## src/rtl/alu_pkg.sv

```systemverilog
// rtl/alu_pkg.sv - shared encodings for the ALU stack sequencer
package alu_pkg;

    localparam logic [2:0] OP_CPY  = 3'd0;
    localparam logic [2:0] OP_ADD  = 3'd1;
    localparam logic [2:0] OP_NEGY = 3'd2;
    localparam logic [2:0] OP_OR   = 3'd3;
    localparam logic [2:0] OP_NOTY = 3'd4;
    localparam logic [2:0] OP_CPX  = 3'd5;
    localparam logic [2:0] OP_INX  = 3'd6;
    localparam logic [2:0] OP_DCX  = 3'd7;

    localparam int FLAG_SF = 0;
    localparam int FLAG_CF = 1;
    localparam int FLAG_ZF = 2;
    localparam int FLAG_OF = 3;

    localparam logic [1:0] KIND_PUSH  = 2'd0;
    localparam logic [1:0] KIND_POP   = 2'd1;
    localparam logic [1:0] KIND_ALU   = 2'd2;
    localparam logic [1:0] KIND_CLEAR = 2'd3;

    localparam logic [1:0] ERR_NONE      = 2'd0;
    localparam logic [1:0] ERR_UNDERFLOW = 2'd1;
    localparam logic [1:0] ERR_OVERFLOW  = 2'd2;

    typedef enum logic [1:0] {
        ST_IDLE,
        ST_READ,
        ST_EXEC,
        ST_WB
    } state_t;

    typedef struct packed {
        logic binary;
        logic unary_x;
        logic unary_y;
    } op_class_t;

    function automatic op_class_t op_class(input logic [2:0] op);
        op_class_t c;
        c = '0;
        case (op)
            OP_ADD, OP_OR:          c.binary  = 1'b1;
            OP_CPX, OP_INX, OP_DCX: c.unary_x = 1'b1;
            default:                c.unary_y = 1'b1;
        endcase
        return c;
    endfunction

endpackage

```

## src/rtl/operand_stack.sv

```systemverilog
// rtl/operand_stack.sv - operand register file with push/pop/replace and tos/nos reads
module operand_stack #(
    parameter int DEPTH = 8,
    parameter int W     = 16
) (
    input  logic                         clk,
    input  logic                         rst_n,
    input  logic                         i_push,
    input  logic                         i_pop,
    input  logic                         i_replace,
    input  logic                         i_clear,
    input  logic [W-1:0]                 i_wdata,
    output logic                         o_full,
    output logic                         o_empty,
    output logic [$clog2(DEPTH+1)-1:0]   o_depth,
    output logic [W-1:0]                 o_tos,
    output logic [W-1:0]                 o_nos
);

    localparam int SW = $clog2(DEPTH + 1);
    localparam int AW = $clog2(DEPTH);

    logic [W-1:0]  r_mem [DEPTH];
    logic [SW-1:0] r_sp;
    logic [SW-1:0] w_sp_next;
    logic [AW-1:0] w_wr_idx;
    logic          w_do_push;
    logic          w_do_pop;

    assign o_full    = (r_sp == SW'(DEPTH));
    assign o_empty   = (r_sp == '0);
    assign o_depth   = r_sp;
    assign w_do_push = i_push && !o_full && !i_clear;
    assign w_do_pop  = i_pop && !o_empty && !i_clear;

    always_comb begin
        w_sp_next = r_sp;
        if (i_clear)
            w_sp_next = '0;
        else if (w_do_push)
            w_sp_next = r_sp + SW'(1);
        else if (w_do_pop)
            w_sp_next = r_sp - SW'(1);
    end

    // Replace targets the top after any pop, so a binary op folds two slots into one.
    assign w_wr_idx = AW'(w_sp_next - SW'(1));

    always_ff @(posedge clk or negedge rst_n) begin
        if (!rst_n)
            r_sp <= '0;
        else
            r_sp <= w_sp_next;
    end

    always_ff @(posedge clk) begin
        if (w_do_push)
            r_mem[AW'(r_sp)] <= i_wdata;
        else if (i_replace && !i_clear && (w_sp_next != '0))
            r_mem[w_wr_idx] <= i_wdata;
    end

    assign o_tos = o_empty ? '0 : r_mem[AW'(r_sp - SW'(1))];
    assign o_nos = (r_sp >= SW'(2)) ? r_mem[AW'(r_sp - SW'(2))] : '0;

endmodule

```

## src/rtl/alu_stack_sequencer.sv

```systemverilog
// rtl/alu_stack_sequencer.sv - execute-stage sequencer driving a combinational ALU from an operand stack
module alu_stack_sequencer
    import alu_pkg::*;
#(
    parameter int DEPTH = 8,
    parameter int W     = 16
) (
    input  logic                         clk,
    input  logic                         rst_n,
    input  logic                         cmd_valid,
    output logic                         cmd_ready,
    input  logic [1:0]                   cmd_kind,
    input  logic [2:0]                   cmd_op,
    input  logic [W-1:0]                 cmd_imm,
    output logic [W-1:0]                 alu_x,
    output logic [W-1:0]                 alu_y,
    output logic [2:0]                   alu_op,
    input  logic [W-1:0]                 alu_z,
    input  logic [3:0]                   alu_flags,
    output logic                         done,
    output logic                         err,
    output logic [1:0]                   err_code,
    output logic [W-1:0]                 tos,
    output logic [$clog2(DEPTH+1)-1:0]   depth,
    output logic [3:0]                   flags
);

    localparam int SW = $clog2(DEPTH + 1);

    state_t        r_state;
    logic [W-1:0]  r_opx;
    logic [W-1:0]  r_opy;
    logic [W-1:0]  r_res;
    logic [W-1:0]  r_alu_x;
    logic [W-1:0]  r_alu_y;
    logic [2:0]    r_op;
    logic [2:0]    r_alu_op;
    logic          r_binary;
    logic [3:0]    r_fl_cap;
    logic [3:0]    r_flags;
    logic          r_done;
    logic          r_err;
    logic [1:0]    r_err_code;

    logic          w_accept;
    op_class_t     w_cls;
    logic          w_full;
    logic          w_empty;
    logic [SW-1:0] w_depth;
    logic [W-1:0]  w_tos;
    logic [W-1:0]  w_nos;
    logic          w_push;
    logic          w_pop;
    logic          w_replace;
    logic          w_clear;
    logic [W-1:0]  w_wdata;
    logic          w_alu_short;

    assign cmd_ready   = (r_state == ST_IDLE);
    assign w_accept    = cmd_valid && cmd_ready;
    assign w_cls       = op_class(cmd_op);
    assign w_alu_short = w_cls.binary ? (w_depth < SW'(2)) : w_empty;

    assign w_push    = w_accept && (cmd_kind == KIND_PUSH);
    assign w_clear   = w_accept && (cmd_kind == KIND_CLEAR);
    assign w_pop     = (w_accept && (cmd_kind == KIND_POP)) || ((r_state == ST_WB) && r_binary);
    assign w_replace = (r_state == ST_WB);
    assign w_wdata   = w_replace ? r_res : cmd_imm;

    operand_stack #(.DEPTH(DEPTH), .W(W)) u_stack (
        .clk       (clk),
        .rst_n     (rst_n),
        .i_push    (w_push),
        .i_pop     (w_pop),
        .i_replace (w_replace),
        .i_clear   (w_clear),
        .i_wdata   (w_wdata),
        .o_full    (w_full),
        .o_empty   (w_empty),
        .o_depth   (w_depth),
        .o_tos     (w_tos),
        .o_nos     (w_nos)
    );

    always_ff @(posedge clk or negedge rst_n) begin
        if (!rst_n) begin
            r_state    <= ST_IDLE;
            r_opx      <= '0;
            r_opy      <= '0;
            r_res      <= '0;
            r_alu_x    <= '0;
            r_alu_y    <= '0;
            r_op       <= OP_CPY;
            r_alu_op   <= OP_CPY;
            r_binary   <= 1'b0;
            r_fl_cap   <= '0;
            r_flags    <= '0;
            r_done     <= 1'b0;
            r_err      <= 1'b0;
            r_err_code <= ERR_NONE;
        end else begin
            r_done     <= 1'b0;
            r_err      <= 1'b0;
            r_err_code <= ERR_NONE;
            case (r_state)
                ST_IDLE: begin
                    if (w_accept) begin
                        case (cmd_kind)
                            KIND_PUSH: begin
                                r_err      <= w_full;
                                r_err_code <= w_full ? ERR_OVERFLOW : ERR_NONE;
                                r_done     <= !w_full;
                            end
                            KIND_POP: begin
                                r_err      <= w_empty;
                                r_err_code <= w_empty ? ERR_UNDERFLOW : ERR_NONE;
                                r_done     <= !w_empty;
                            end
                            KIND_CLEAR: r_done <= 1'b1;
                            default: begin
                                if (w_alu_short) begin
                                    r_err      <= 1'b1;
                                    r_err_code <= ERR_UNDERFLOW;
                                end else begin
                                    r_opx    <= w_cls.binary ? w_nos : (w_cls.unary_x ? w_tos : '0);
                                    r_opy    <= (w_cls.binary || w_cls.unary_y) ? w_tos : '0;
                                    r_op     <= cmd_op;
                                    r_binary <= w_cls.binary;
                                    r_state  <= ST_READ;
                                end
                            end
                        endcase
                    end
                end
                ST_READ: begin
                    r_alu_x  <= r_opx;
                    r_alu_y  <= r_opy;
                    r_alu_op <= r_op;
                    r_state  <= ST_EXEC;
                end
                ST_EXEC: begin
                    r_res    <= alu_z;
                    r_fl_cap <= alu_flags;
                    r_done   <= 1'b1;
                    r_state  <= ST_WB;
                end
                ST_WB: begin
                    r_flags <= r_fl_cap;
                    r_state <= ST_IDLE;
                end
                default: r_state <= ST_IDLE;
            endcase
        end
    end

    assign alu_x    = r_alu_x;
    assign alu_y    = r_alu_y;
    assign alu_op   = r_alu_op;
    assign done     = r_done;
    assign err      = r_err;
    assign err_code = r_err_code;
    assign tos      = w_tos;
    assign depth    = w_depth;
    assign flags    = r_flags;

endmodule

```

## config.mk

```make
export PLATFORM = ihp-sg13g2
export DESIGN_NAME = alu_stack_sequencer
export DESIGN_NICKNAME = d
export VERILOG_FILES = /design/src/rtl/alu_pkg.sv /design/src/rtl/operand_stack.sv /design/src/rtl/alu_stack_sequencer.sv
export SDC_FILE = /design/constraint.sdc
export NUM_CORES = 1
export LEC_CHECK = 0
export BUFFER_PORTS_ARGS = -buffer_cell sg13g2_buf_2
export CORE_MARGIN = 24
export CORE_UTILIZATION = 35
export CTS_BUF_LIST = sg13g2_buf_8
export DETAILED_ROUTE_END_ITERATION = 6
export PLACE_DENSITY = 0.55
export SETUP_SLACK_MARGIN = 0.05
export SYNTH_ARGS = -nofsm -noshare
export SYNTH_HDL_FRONTEND = slang
export SYNTH_SLANG_ARGS = --single-unit
```

## constraint.sdc

```tcl
create_clock -name clk -period 1.9 [get_ports clk]
set_clock_uncertainty 0.15 [all_clocks]
set_input_delay 0.095 -clock clk [delete_from_list [all_inputs] [get_ports clk]]
set_output_delay 0.095 -clock clk [all_outputs]
set_load 0.02 [all_outputs]
```

**Yosys cells after proc, flatten, opt, wreduce, memory -nomap -nowiden**

Memories as Yosys holds them, arrays and structs flattened.
Cells that the tools add are included.
Widths: inputs -> output; s select.

- $add $sub $neg: 4
- Order comparisons: 2
- Equal/unequal tests: 14
- Mux-type cells: 38
- Bitwise gates (word level): 2
- Reductions and logical operators: 27

Operators by type and width:

| operator | number |
|---|---|
| $mux 16 | 7 |
| $mux 1 | 16 |
| $reduce_or 16->1 | 1 |
| $mux 2 | 6 |
| $mux 4 | 3 |
| $logic_and 1x1->1 | 11 |
| $eq 3x3->1 const B | 3 |
| $pmux 2 s4 | 1 |
| $eq 2x2->1 const B | 3 |
| $pmux 1 s3 | 2 |
| $pmux 2 s3 | 1 |
| $reduce_or 3->1 | 2 |
| $reduce_or 5->1 | 1 |
| $add 4x1->4 const B | 1 |
| $eq 2x1->1 const B | 2 |
| $eq 4x4->1 const B | 1 |
| $ge 4x2->1 const B | 1 |
| $logic_not 2->1 | 2 |
| $logic_not 4->1 | 1 |
| $lt 4x2->1 const B | 1 |
| $ne 2x2->1 const B | 2 |
| $reduce_and 4->1 | 1 |
| $reduce_bool 4->1 | 1 |
| $sub 4x1->4 const B | 1 |
| other kinds (12) | 16 |

- Bits in registers: 105
- RAM bits: 128
- Memories: 1

Memories:

| name | depth | width | read ports | clocked after Yosys merged registers in | write ports | line | RTL |
|---|---|---|---|---|---|---|---|
| u_stack.r_mem | 8 | 16 | 2 | 0 | 1 | operand_stack.sv:23 | `logic [W-1:0] r_mem [DEPTH];` |

**Logic depth before layout (Yosys ltp)**

Gate-level depths: netlist of run 1.

- Depth after elaboration: 16
- Mapped depth: 16

**Hierarchy**

Synthesis of run 1 repeated with hierarchy kept, for this count alone.

- Cells, all modules: 958
- Area, all modules: 21941.8 um2

Modules (own cells, without submodules):

| module | times used | cells an instance | area an instance (um2) |
|---|---|---|---|
| operand_stack | 1 | 629 | 13744.9 |
| alu_stack_sequencer | 1 | 329 | 8196.9 |

**Least setup slack after synthesis of run 1**

Ideal clock, no wire load.

- Path type: register to register
- Start: register r_state[1]
- End: memory u_stack.r_mem[7][10]
- Arrival: 1.845 ns
- Required time: 1.628 ns
- Slack: -0.217 ns
- Cell stages (with the launch flop): 17
- Path buffers: 7
- Period minus slack after synthesis: 2.117 ns
- Path through: dfrbpq_1 -> buf_8 -> or2_1 -> buf_4 -> o21ai_1 -> buf_4 -> mux2_1 -> or4_1 -> buf_2 -> inv_2 -> nor4_1 -> a221oi_1 -> buf_4 -> nor2b_1 -> buf_4 -> buf_8 -> mux2_1

- Word-level cells in the longest chain between the ends: 16

RTL lines:

| item | line | RTL |
|---|---|---|
| from (decl) | alu_stack_sequencer.sv:30 | `state_t r_state;` |
| from (signal assigned) | alu_stack_sequencer.sv:87 | `r_state <= ST_IDLE;` |
| from (signal assigned) | alu_stack_sequencer.sv:129 | `r_state <= ST_READ;` |
| from (signal assigned) | alu_stack_sequencer.sv:139 | `r_state <= ST_EXEC;` |
| $logic_not 2->1 | alu_stack_sequencer.sv:59 | `assign cmd_ready = (r_state == ST_IDLE);` |
| $logic_and 1x1->1 | alu_stack_sequencer.sv:60 | `assign w_accept = cmd_valid && cmd_ready;` |
| $logic_and 1x1->1 | alu_stack_sequencer.sv:66 | `assign w_pop = (w_accept && (cmd_kind == KIND_POP)) \|\| ((r_state == ST_WB) && r_binary);` |
| $logic_or 1x1->1 | alu_stack_sequencer.sv:66 |  |
| $logic_and 1x1->1 (2 in a row) | operand_stack.sv:34 | `assign w_do_pop = i_pop && !o_empty && !i_clear;` |
| $mux 4 | operand_stack.sv:42 | `else if (w_do_pop)` |
| $mux 4 | operand_stack.sv:40 | `else if (w_do_push)` |
| $mux 4 (*) | operand_stack.sv:38 | `if (i_clear)` |
| named net u_stack.w_sp_next[0] | operand_stack.sv:25 | `logic [SW-1:0] w_sp_next;` |
| $reduce_bool 4->1 | operand_stack.sv:59 | `else if (i_replace && !i_clear && (w_sp_next != '0))` |
| $logic_and 1x1->1 | operand_stack.sv:59 |  |
| $mux 1 | operand_stack.sv:59 |  |
| $mux 1 | operand_stack.sv:57 | `if (w_do_push)` |
| $mux 1 (implied by the code) | operand_stack.sv:60 | `r_mem[w_wr_idx] <= i_wdata;` |
| $reduce_or 16->1 (no source line) | -- |  |
| $mux 3 (no source line) / $mux 1 (equally long branches) | -- |  |
| to (decl) | operand_stack.sv:23 |  |

Mark *: on every way through the listed nets, which the timed path passes. The rest lies on a longest branch.

**Worst setup path in the final report of run 1**

- Start: register r_state[1]
- End: memory u_stack.r_mem[4][7]

- Word-level cells in the longest chain between the ends: 16

RTL lines:

| item | line |
|---|---|
| $logic_not 2->1 | alu_stack_sequencer.sv:59 |
| $logic_and 1x1->1 | alu_stack_sequencer.sv:60 |
| $logic_and 1x1->1 | alu_stack_sequencer.sv:66 |
| $logic_or 1x1->1 | alu_stack_sequencer.sv:66 |
| $logic_and 1x1->1 (2 in a row) | operand_stack.sv:34 |
| $mux 4 | operand_stack.sv:42 |
| $mux 4 | operand_stack.sv:40 |
| $mux 4 | operand_stack.sv:38 |
| $reduce_bool 4->1 | operand_stack.sv:59 |
| $logic_and 1x1->1 | operand_stack.sv:59 |
| $mux 1 | operand_stack.sv:59 |
| $mux 1 | operand_stack.sv:57 |
| $mux 1 (implied by the code) | operand_stack.sv:60 |
| $reduce_or 16->1 (no source line) | -- |
| $mux 3 (no source line) / $mux 1 (equally long branches) | -- |

Parallel ways exist; a longest one is shown, timed or not.

==> summary.md, run 1 <==
| Metric | Value |
|---|---|
| Metal3 global-route usage | `12.6%` |
| Final WL | `~45000 um` |
| DP Area | `between 0.02 and 0.025 sq mm` |
| Pin count of the biggest net entering global routing | `9` |
| Post-synthesis cell type count | `35` |
| Routability cong. | `0.488` |
| Max VDD drop | `13.9 mV` |
| Slew @ Worst Pin | `between 0.3 and 0.4 ns` |
| Max Root-Sink Buffers | `3` |
| Placed cells | `1293` |
| WL/cell | `30.9 um` |
| Worst reg2reg path startpoint | `r_state[1]` |
| Area Overhead vs Synth | `29.4%` |
| Clk sinks | `approximately 230` |
| Crit-path max FO | `8` |
| Clock Latency Late Sink | `just under 0.3 ns` |
| Via density | `just under 6` |
| Net total in the final layout | `1484` |
| Total grt overflow | `0` |
| Arrival time worst endpoint | `about 2.1 ns` |
| Vias | `around 8.5k` |
| Share of cells above drive strength 1 | `between 20% and 30%` |
| Worst EP required | `between 1.5 and 2 ns` |
| FILL cells | `3422` |
| Grt peak-use layer | `Metal2` |
| Static leakage | `2210 nW` |
| Vert. Die Dim | `roughly 300 um` |
| Synthesized instance count | `946` |
| # IOs | `between 100 and 150` |
| Pwr Total | `23.8 mW` |
| Starting Density | `35.8%` |
| Metal2 usage | `a little over an eighth` |
| I/O Buffers | `107` |
| Antenna violations before repair | `0` |
| Status | `complete, but fails checks` |
| Post-Syn Area | `0.0214 sq mm` |
| Failing checks | `setup timing` |
| Tmin final | `between 2 and 2.5 ns` |
| Core area | `0.0598 sq mm` |
| Warnings, synthesis | `1` |
| Global Route Metal4 Usage | `0%` |
| Final Hold Vio Count | `0` |
| Max-Cap Viols | `0` |
| Worst setup SP type | `flop` |
| Gr usage total | `6.52%` |
| H-tree depth | `3` |
| DR DRC count | `0` |
| Final Cycle Share | `111%` |
| Ant diodes | `0` |
| CTS tree | `built` |
| Tap Count | `0` |
| Total CTS buffers | `39` |
| Synth Register Bits | `~230` |
| Std cell rows | `64` |
| Relative slew slack | `roughly 85%` |
| Non-Filler Instances | `around 1.4k` |
| DRT Pass-1 Iters | `4` |
| Syn avg cell area | `about 23 sq um` |
| DRT antenna net count | `0` |
| Hold crit path type | `input pin to flop` |
| CTS clk-pin slew, worst paths | `around 0.040 ns` |
| CP endpoint kind | `flop` |
| CTS root buf | `buf_8` |
| Die Width | `about 300 um` |
| Worst Setup SP | `r_state[1]` |
| Post-DP HPWL | `approximately 34000 um` |
| Critical path class | `flop to flop` |
| Setup ws final | `-0.204 ns` |
| First-pass GRT wire length | `about 66000 um` |
| Unrepaired setup endpoints after global routing | `true` |
| Worst hold start | `cmd_valid` |
| P per Cell Area | `approximately 860 mW/mm^2` |
| Final Cell Area | `0.0277 sq mm` |
| Fmax | `~480 MHz` |
| Die ar. | `~0.087 sq mm` |
| Sequential area share after synthesis | `53.3%` |
| Final count of negative-setup-slack endpoints | `around 130` |
| Pins over their fanout limit | `0` |
| Number of global-route vias before repair | `9239` |
| Iter 0 DRT Violations | `approximately 300` |
| Slew Limit Fails | `0` |
==> synth_stat cells <==
cell type	number	share of area [%]
nand2b_1	29	1.2
mux2_1	226	19
nand2b_2	1	0.068
nand3_1	6	0.25
inv_4	2	0.10
buf_1	59	2.0
nand2_2	1	0.051
tiehi	1	0.034
and4_1	2	0.14
or4_1	4	0.27
a221oi_1	16	1.1
and3_1	1	0.059
buf_2	8	0.34
inv_2	1	0.034
nor2b_1	11	0.47
buf_4	8	0.54
a21oi_1	26	1.1
buf_8	14	1.5
nand3b_1	2	0.12
dfrbpq_1	233	53
and2_1	8	0.34
nand2_1	43	1.5
nor2_1	46	1.6
nor2_2	1	0.051
or2_1	9	0.38
buf_16	3	0.64
nor4_1	2	0.10
a21o_1	2	0.12
nor3_2	2	0.15
inv_1	29	0.74
mux4_1	43	7.6
o21ai_1	50	2.1
xnor2_1	1	0.068
a22oi_1	47	2.4
nor3_1	9	0.38
==> cell usage in the layout, fill, tap and decap left out, types with 27 or more instances in the layout <==
cell type and instances:
nand2b_1 28, dfrbpq_1 229, o21ai_1 50, tiehi 128
nor2_1 32, mux4_1 43, mux2_1 226, buf_2 138
nand2_1 42, buf_1 159, a22oi_1 47, buf_8 102
dlygate4sd3_1 27, inv_1 30
==> cells by family after synthesis <==
| group | count (synthesis) | share of synthesized area, % |
|---|---|---|
| AOI/OAI and AO/OA | 141 | 6.80 |
| xor gates and xnor gates | 1 | 0.0678 |
| buffers and inverters | 124 | 5.93 |
| DFF | 233 | 53.3 |
| muxes | 269 | 26.8 |
| other | 1 | 0.0339 |
| and+or+nand+nor | 177 | 7.07 |
==> per-stage QoR <==
| step | util [%] | worst slack, ns | hold WS [ns] | setup TNS, ns |
|---|---|---|---|---|
| finish | 46.3 | -0.204 | 0.0414 | -17.73 |
| global route | 46.3 | -0.345 | 0.0220 | -35.91 |
| CTS | 44.5 | -0.161 | 0.0110 | -14.44 |
| detailed placement | 40.8 | -0.197 | 0.129 | -19.85 |
| global placement | 40.8 | -0.233 | 0.125 | -20.10 |
| floorplan | - | -0.202 | 0.0420 | -13.37 |
==> flip-flops by register name, indices dropped and copies added, names as in the netlist, 4 cells and up <==
register / count
u_stack.r_mem: 128
u_stack.o_depth: 4
alu_x: 16
flags: 4
r_opy: 16
alu_y: 16
r_opx: 16
r_res: 16
r_fl_cap: 4
==> worst max-delay path, stage by stage, from the launching register on <==
cell      delay, ns
dfrbpq_2       0.19
or2_1          0.13
buf_2          0.09
inv_4          0.03
and4_1         0.19
nor2_1         0.06
a221oi_1       0.16
buf_2          0.13
a221oi_1       0.08
buf_2          0.12
buf_1          0.08
nor3_2         0.13
nand2_2        0.16
buf_8          0.14
mux2_1         0.13
==> layer usage <==
layer   vias up  wire length (um)  share of wire [%]
Metal3      108             23500                 53
Metal1     4522                 -                  -
Metal5        -                 0                  0
Metal2     3838             20300                 46
Metal4        0               694                1.6
==> timing repair <==
action                     in CTS  in global routing
cloned                          0                  0
gates resized for setup        99                 98
hold buffers                   27                  0
setup buffers                  33                 49
pin swaps                      21                 23
setup endpoints to repair     172                152
hold endpoints to repair       27                  0
==> layout make-up <==
cell class / count / area, sq um / share of cell area [%]
flip-flops and latches: 233 / 11400 / 41.2
multi-input cells: 588 / 8900 / 32.1
repair buffers: 418 / 5260 / 19.0
clock buffers: 41 / 967 / 3.49
tie cells: 128 / 929 / 3.35
inverters: 32 / 201 / 0.727
clock inverters: 4 / 27.2 / 0.0982
==> power breakdown <==
part	switching [mW]	total [mW]	internal [mW]
Combinational	4.23	10.3	6.05
Clock	1.26	2.86	1.60
Sequential	1.03	10.7	9.65
==> final timing paths <==
kind	to	slack, ns	depth (start not counted)
setup / recovery	u_stack.r_mem[4][7]	-0.20	14
hold / removal	done	0.04	4
setup reg to reg	u_stack.r_mem[4][7]	-0.20	14
hold reg to reg	r_opx[13]	0.13	2
max in group asynchronous	r_opy[14]	0.75	4
min in group asynchronous	alu_y[15]	0.32	2
Note: power is estimated with default switching activity, not from simulation.
==> run 2, diff against run 1 <==
--- a/config.mk
+++ b/config.mk
@@ -14,4 +14,5 @@
 export SETUP_SLACK_MARGIN = 0.05
 export SYNTH_ARGS = -nofsm -noshare
 export SYNTH_HDL_FRONTEND = slang
+export SYNTH_HIERARCHICAL = 1
 export SYNTH_SLANG_ARGS = --single-unit
==> run 2 against run 1 <==
- the flow still finishes with violations (setup timing)
- setup slack lost 0.15 ns
- die area grew 2.0%
- power shrank 4.6%
- routed wire length grew 3.1%
- non-clock buffer count shrank 3
- largest cell class unchanged
- highest routed layer unchanged
==> summary.md, run 2 <==
| Metric | Value |
|---|---|
| Gr usage total | `6.59%` |
| Worst setup SP type | `flop` |
| Final Cycle Share | `118%` |
| Most numerous cell in the Yosys netlist | `mux2_1` |
| Antenna violations before repair | `0` |
| Primary FF master, synth | `dfrbpq_1` |
| First-pass GRT wire length | `67200 um` |
| Area Overhead vs Synth | `27.7%` |
| Static leakage | `2300 nW` |
| Clk sinks | `~230` |
| Synth Register Bits | `233` |
| Synth area leader | `dfrbpq_1` |
| Logic pwr share | `between 40 and 50%` |
| Biggest register | `u_stack/r_mem` |
| Final WL | `between 40000 and 50000 um` |
| Worst reg2reg path startpoint | `r_state[1]` |
| Number of global-route vias before repair | `between 9k and 10k` |
| CTS tree | `built` |
| Final Hold Vio Count | `0` |
| Pins over their fanout limit | `0` |
| DRT Pass-1 Iters | `4` |
| DR DRC count | `0` |
| Fmax | `roughly 440 MHz` |
| Commonest non-fill, non-tap cell in the layout | `mux2_1` |
| I/O Buffers | `between 100 and 150` |
| Int Pwr | `~16 mW` |
| Total grt overflow | `0` |
| CTS root buf | `buf_8` |
| Total CTS buffers | `39` |
| Sequential cell fraction of total power | `approximately 45%` |
| Relative slew slack | `90.8%` |
| Starting Density | `between 30% and 40%` |
| Worst Setup SP | `r_state[1]` |
| Switching Share | `between 20% and 30%` |
| Routability cong. | `0.513` |
| Largest register FFs | `about 130` |
| Worst hold start | `cmd_kind[1]` |
| # IOs | `approximately 110` |
| Share of cells above drive strength 1 | `22.8%` |
| Iter 0 DRT Violations | `between 300 and 400` |
| Die Width | `between 200 and 300 um` |
| Vias | `approximately 8.5k` |
| Syn avg cell area | `22.9 sq um` |
| FILL cells | `3533` |
| Clock power share | `12.8%` |
| Max VDD drop | `40.8 mV` |
| Clock Latency Late Sink | `approximately 0.28 ns` |
| Pwr Total | `about 23 mW` |
| Final core occ | `between 40% and 50%` |
| Unrepaired setup endpoints after global routing | `true` |
| Commonest cells post-synth | `304 x mux2_1, 233 x dfrbpq_1, 57 x buf_1` |
| Placed cells | `roughly 1.3k` |
| Tmin final | `approximately 2.2 ns` |
| Net total in the final layout | `between 1k and 1.5k` |
| Max-Cap Viols | `0` |
| Synth area leaders | `dfrbpq_1 52%, mux2_1 25%, mux4_1 5.9%` |
| Post-synthesis cell type count | `34` |
| Failing checks | `setup timing` |
| Sequential area share after synthesis | `52.0%` |
| Commonest cells after routing, fill and taps aside | `304 x mux2_1, 229 x dfrbpq_1, 157 x buf_1` |
| Max Root-Sink Buffers | `3` |
| WL/cell | `around 32 um` |
| Hold_ws | `approximately 0.035 ns` |
| Warnings, synthesis | `4` |
| CTS clk-pin slew, worst paths | `roughly 0.03 ns` |
| Slew @ Worst Pin | `between 0.2 and 0.25 ns` |
| Critical path class | `flop to flop` |
| Non-Filler Instances | `about 1.5k` |
| Status | `complete, but fails checks` |
| CP endpoint kind | `flop` |
| Switching power | `approximately 6.3 mW` |
| Die ar. | `slightly below 0.09 sq mm` |
| Hold crit path type | `input pin to flop` |
| Arrival time worst endpoint | `2.25 ns` |
| Post-Syn Area | `roughly 0.022 sq mm` |
| DRT antenna net count | `0` |
| Crit-path max FO | `8` |
| Worst EP required | `1.90 ns` |
| Vert. Die Dim | `298 um` |
| Synth top area share | `between 50 and 60%` |
| P per Cell Area | `about 810 mW/mm^2` |
| Setup ws final | `-0.349 ns` |
| Ant diodes | `0` |
| Setup WS pre-CTS | `-0.324 ns` |
| Tap Count | `0` |
| Synthesized instance count | `958` |
| H-tree depth | `3` |
| Final count of negative-setup-slack endpoints | `about 130` |
| Core area | `0.0614 sq mm` |
| Slew Limit Fails | `0` |
| Via density | `5.82` |
| Pin count of the biggest net entering global routing | `9` |
| Std cell rows | `65` |
| Post-DP HPWL | `34500 um` |
## run 2: cells by family after synthesis
logic type	Yosys count	share of synthesized area [%]
multiplexers	338	31.0
XOR/XNOR	2	0.132
other	1	0.0331
flip-flops	233	52.0
AND/OR/NAND/NOR	154	5.96
buffers and inverters	114	5.50
AO/OA/AOI/OAI	116	5.31
## run 2: area by class of cell
class / instances / area, sq um / share of cell area (%)
multi-input combinational: 610 / 9520 / 34.0
tie: 128 / 929 / 3.31
timing repair buffer: 415 / 5010 / 17.9
clock inverter: 2 / 23.6 / 0.0841
sequential: 233 / 11400 / 40.7
inverter: 27 / 158 / 0.563
clock buffer: 41 / 967 / 3.45
## run 2: path summary, 6_finish.rpt
path / slack (ns) / depth (start not counted) / endpoint
setup / recovery: -0.35 / 17 / u_stack/r_mem[7][3]
max in group asynchronous: 0.76 / 4 / alu_y[8]
setup reg to reg: -0.35 / 17 / u_stack/r_mem[7][3]
hold / removal: 0.03 / 4 / err
hold reg to reg: 0.16 / 1 / alu_x[12]
min in group asynchronous: 0.32 / 2 / r_res[3]
## run 2: critical path, stage by stage (launching register included)
cell      delay (ns)
dfrbpq_2        0.20
nor2_2          0.08
nand2_2         0.07
o21ai_1         0.10
buf_2           0.11
buf_1           0.07
nand2b_1        0.09
o21ai_1         0.21
a21oi_2         0.11
buf_1           0.08
a22oi_1         0.11
buf_2           0.12
nor2_2          0.03
o21ai_1         0.13
nand2b_1        0.13
buf_8           0.10
buf_16          0.08
mux2_1          0.15
## run 2: per-stage QoR
| step | TNS [ns] | area, sq um |
|---|---|---|
| 2_1_floorplan | -16.18 | 23100 |
| 3_3_place_gp | -27.67 | 25000 |
| 3_5_place_dp | -31.97 | 25000 |
| 4_1_cts | -22.42 | 27400 |
| 5_1_grt | -50.52 | 28000 |
| 6_report | -36.64 | 28000 |
## run 2: per-layer routing
layer	track usage (%)	part of all wire [%]	wire length, um
Metal3	12.1	50	22900
Metal5	0	0	0
Metal4	0.216	2.6	1200
Metal2	14.2	48	21900
## run 2: power groups by stage
stage / Sequential (mW) / Clock (mW) / Combinational, mW
finish: 10.2 / 2.91 / 9.57
CTS: 10.3 / 2.97 / 8.89
global route: 10.5 / 3.15 / 10.3
floorplan: 10.2 / 0 / 5.35
global placement: 10.3 / 0 / 8.13
detailed placement: 10.3 / 0 / 8.16
## run 2: what timing repair did
action,CTS,global route
setup buffers,49,34
gates resized for setup,93,74
pin swaps,14,31
hold endpoints to repair,26,0
cloned,0,0
hold buffers,25,0
setup endpoints to repair,160,182
==> run 3, diff against run 2 <==
--- a/config.mk
+++ b/config.mk
@@ -5,8 +5,9 @@
 export SDC_FILE = /design/constraint.sdc
 export NUM_CORES = 1
 export LEC_CHECK = 0
+export ABC_AREA = 1
+export ABC_CLOCK_PERIOD_IN_PS = 1900
 export BUFFER_PORTS_ARGS = -buffer_cell sg13g2_buf_2
-export CORE_MARGIN = 24
 export CORE_UTILIZATION = 35
 export CTS_BUF_LIST = sg13g2_buf_8
 export DETAILED_ROUTE_END_ITERATION = 6
==> run 3 against run 2 <==
- the flow still finishes with violations (setup timing)
- non-clock buffer count grew 112
- sequential share of layout area shrank 5.5 points
- critical endpoint is now cmd_ready
- die area shrank 1.4%
- cell count grew 41%
- clock power is essentially flat
- fmax grew 0.91%
- power grew 27%
- synthesized area grew 8.9%
==> summary.md, run 3 <==
| Metric | Value |
|---|---|
| Synth area leaders | `dfrbpq_1 48%, nand2_1 8.4%, nand2_2 8.2%` |
| Antenna violations before repair | `0` |
| Placed cells | `between 1.5k and 2k` |
| Total CTS buffers | `39` |
| Clock Latency Late Sink | `0.28 ns` |
| Delay of the slowest cell on the worst path | `about 0.19 ns` |
| Most numerous cell in the Yosys netlist | `nand2_1` |
| Vert. Die Dim | `about 300 um` |
| Synth area leader | `dfrbpq_1` |
| Hold_ws | `between 0.02 and 0.025 ns` |
| Largest register FFs | `between 100 and 150` |
| Via density | `5.87` |
| Sequential area share after synthesis | `about 48%` |
| Tmin final | `2.23 ns` |
| Worst setup SP type | `flop` |
| Biggest register | `u_stack/r_mem` |
| Multi-input logic area | `roughly 0.011 sq mm` |
| Warnings, synthesis | `4` |
| Hold crit path type | `input pin to flop` |
| Std cell rows | `68` |
| Slew @ Worst Pin | `0.448 ns` |
| Pin count of the biggest net entering global routing | `9` |
| Area Overhead vs Synth | `35.7%` |
| Die Width | `296 um` |
| Static leakage | `around 2400 nW` |
| Post-synthesis cell type count | `29` |
| Share of cells above drive strength 1 | `between 30% and 40%` |
| Worst EP required | `~1.7 ns` |
| Total grt overflow | `0` |
| P per Cell Area | `889 mW/mm^2` |
| Synth top area share | `between 40 and 50%` |
| Vias | `around 12k` |
| Pwr Total | `28.8 mW` |
| Relative slew slack | `around 82%` |
| Metal3 global-route usage | `roughly 15%` |
| CTS clk-pin slew, worst paths | `0.03 ns` |
| Unrepaired setup endpoints after global routing | `true` |
| Pins over their fanout limit | `0` |
| Clk sinks | `~230` |
| CTS tree | `built` |
| Commonest cells post-synth | `275 x nand2_1, 233 x dfrbpq_1, 206 x nand3_1` |
| Number of global-route vias before repair | `around 12k` |
| FF/Latch Area | `0.0114 sq mm` |
| Critical path class | `flop to output port` |
| Slew Limit Fails | `0` |
| Max-Cap Viols | `0` |
| Logic pwr share | `53.5%` |
| Non-Filler Instances | `2051` |
| H-tree depth | `3` |
| Sequential cell fraction of total power | `between 30% and 40%` |
| CTS root buf | `buf_8` |
| Commonest cells after routing, fill and taps aside | `278 x nand2_2, 228 x dfrbpq_1, 206 x nand3_1` |
| Fmax | `about 450 MHz` |
| Crit-path max FO | `3` |
| Slowest CP cell | `dfrbpq_2` |
| Starting Density | `35.7%` |
| WL/cell | `between 30 and 40 um` |
| First-pass GRT wire length | `roughly 90000 um` |
| Grt peak-use layer | `Metal2` |
| Core area | `~0.067 sq mm` |
| Metal2 usage | `about 20%` |
| Setup ws final | `-0.329 ns` |
| Die ar. | `0.0878 sq mm` |
| Final Hold Vio Count | `0` |
| CP endpoint kind | `output port` |
| FILL cells | `3861` |
| Final Cycle Share | `117%` |
| # IOs | `~110` |
| Max VDD drop | `between 40 and 50 mV` |
| Arrival time worst endpoint | `~2.0 ns` |
| Tap Count | `0` |
| Primary FF master, synth | `dfrbpq_1` |
| Gr usage total | `under 10%` |
| Net total in the final layout | `approximately 2.1k` |
| Max Root-Sink Buffers | `3` |
| Switching Share | `32.6%` |
| CP dominant cell by count | `buf_1` |
| Iter 0 DRT Violations | `612` |
| Int Pwr | `19.4 mW` |
| Switching power | `roughly 9.4 mW` |
| Final WL | `61800 um` |
| Post-DP HPWL | `~47000 um` |
| I/O Buffers | `approximately 110` |
| Final count of negative-setup-slack endpoints | `148` |
| Commonest non-fill, non-tap cell in the layout | `nand2_2` |
| Status | `complete, but fails checks` |
| Synthesized instance count | `1477` |
| DRT Pass-1 Iters | `5` |
| Clock power share | `10.2%` |
| DR DRC count | `0` |
| Synth Register Bits | `approximately 230` |
| Global Route Metal4 Usage | `less than 1%` |
| Routability cong. | `0.517` |
| Final core occ | `between 40% and 50%` |
| Syn avg cell area | `approximately 16 sq um` |
| Failing checks | `setup timing` |
| DRT antenna net count | `0` |
| CP cell instances | `nor2_2, buf_1, buf_1, buf_1, buf_1, buf_1, buf_1, buf_1, buf_1, buf_1, buf_1, buf_1, buf_1, buf_1, buf_1, buf_1, buf_1, buf_1, buf_1, buf_2, buf_8` |
| Post-Syn Area | `roughly 0.024 sq mm` |
| Ant diodes | `0` |
## run 3: area by class of cell
class / count / area share, %
timing repair buffer: 527 / 23.5
clock inverter: 3 / 0.0672
inverter: 61 / 1.23
tie: 128 / 2.87
clock buffer: 41 / 2.98
multi-input combinational: 1058 / 34.2
sequential: 233 / 35.2
## run 3: routing by layer
layer	vias up	routed length (um)	share of wire, %
Metal4	2	2470	4.0
Metal2	5560	30800	50
Metal5	-	27	0.044
Metal1	6143	-	-
Metal3	335	28500	46
## run 3: repair_timing
item                       CTS  global route
setup buffers               48            55
hold endpoints to repair    28             0
pin swaps                   25            77
setup endpoints to repair  173           170
gates resized for setup    169           233
hold buffers                25             0
## run 3: per-stage QoR
| step | setup TNS, ns | area (sq um) | setup WS (ns) |
|---|---|---|---|
| 2_1_floorplan | -9.23 | 24900 | -0.0836 |
| 3_3_place_gp | -25.30 | 27600 | -0.236 |
| 3_5_place_dp | -26.90 | 27600 | -0.263 |
| 4_1_cts | -20.12 | 30500 | -0.186 |
| 5_1_grt | -55.65 | 32400 | -0.495 |
| 6_report | -37.31 | 32400 | -0.329 |
## run 3: power groups by stage
stage	logic, mW	clock network, mW	registers (mW)
2_1_floorplan	6.29	0	10.3
3_3_place_gp	10.6	0	10.5
3_5_place_dp	10.7	0	10.5
4_1_cts	12.5	2.95	10.5
5_1_grt	16.4	3.15	10.7
6_report	15.4	2.93	10.5
## run 3: final timing paths
check,depth (start not counted),slack [ns],start,endpoint
hold / removal,4,0.02,cmd_kind[1],done
setup / recovery,21,-0.33,r_state[0],cmd_ready
min in group asynchronous,2,0.34,rst_n,r_opy[3]
hold reg to reg,2,0.14,r_opy[5],r_opy[5]
max in group asynchronous,4,0.78,rst_n,r_res[10]
setup reg to reg,20,-0.32,r_state[0],u_stack/r_mem[2][15]
## run 3: cells by family (layout without fill, tap and decap cells)
group                  after synthesis  after routing  synth area share [%]
and+or+nand+nor                    757            757                  28.0
muxes                               95             95                  7.21
buffers and inverters              185            632                  8.16
DFF                                233            233                  47.8
AOI/OAI and AO/OA                  206            206                  8.81
other                                1            128                0.0304
## run 3: critical path, delay by kind of cell (launching register included)
| kind | cells | cell delay (ns) |
|---|---|---|
| flip-flops | 1 | 0.19 |
| AND/OR/NAND/NOR | 1 | 0.08 |
| buffers and inverters | 20 | 1.44 |
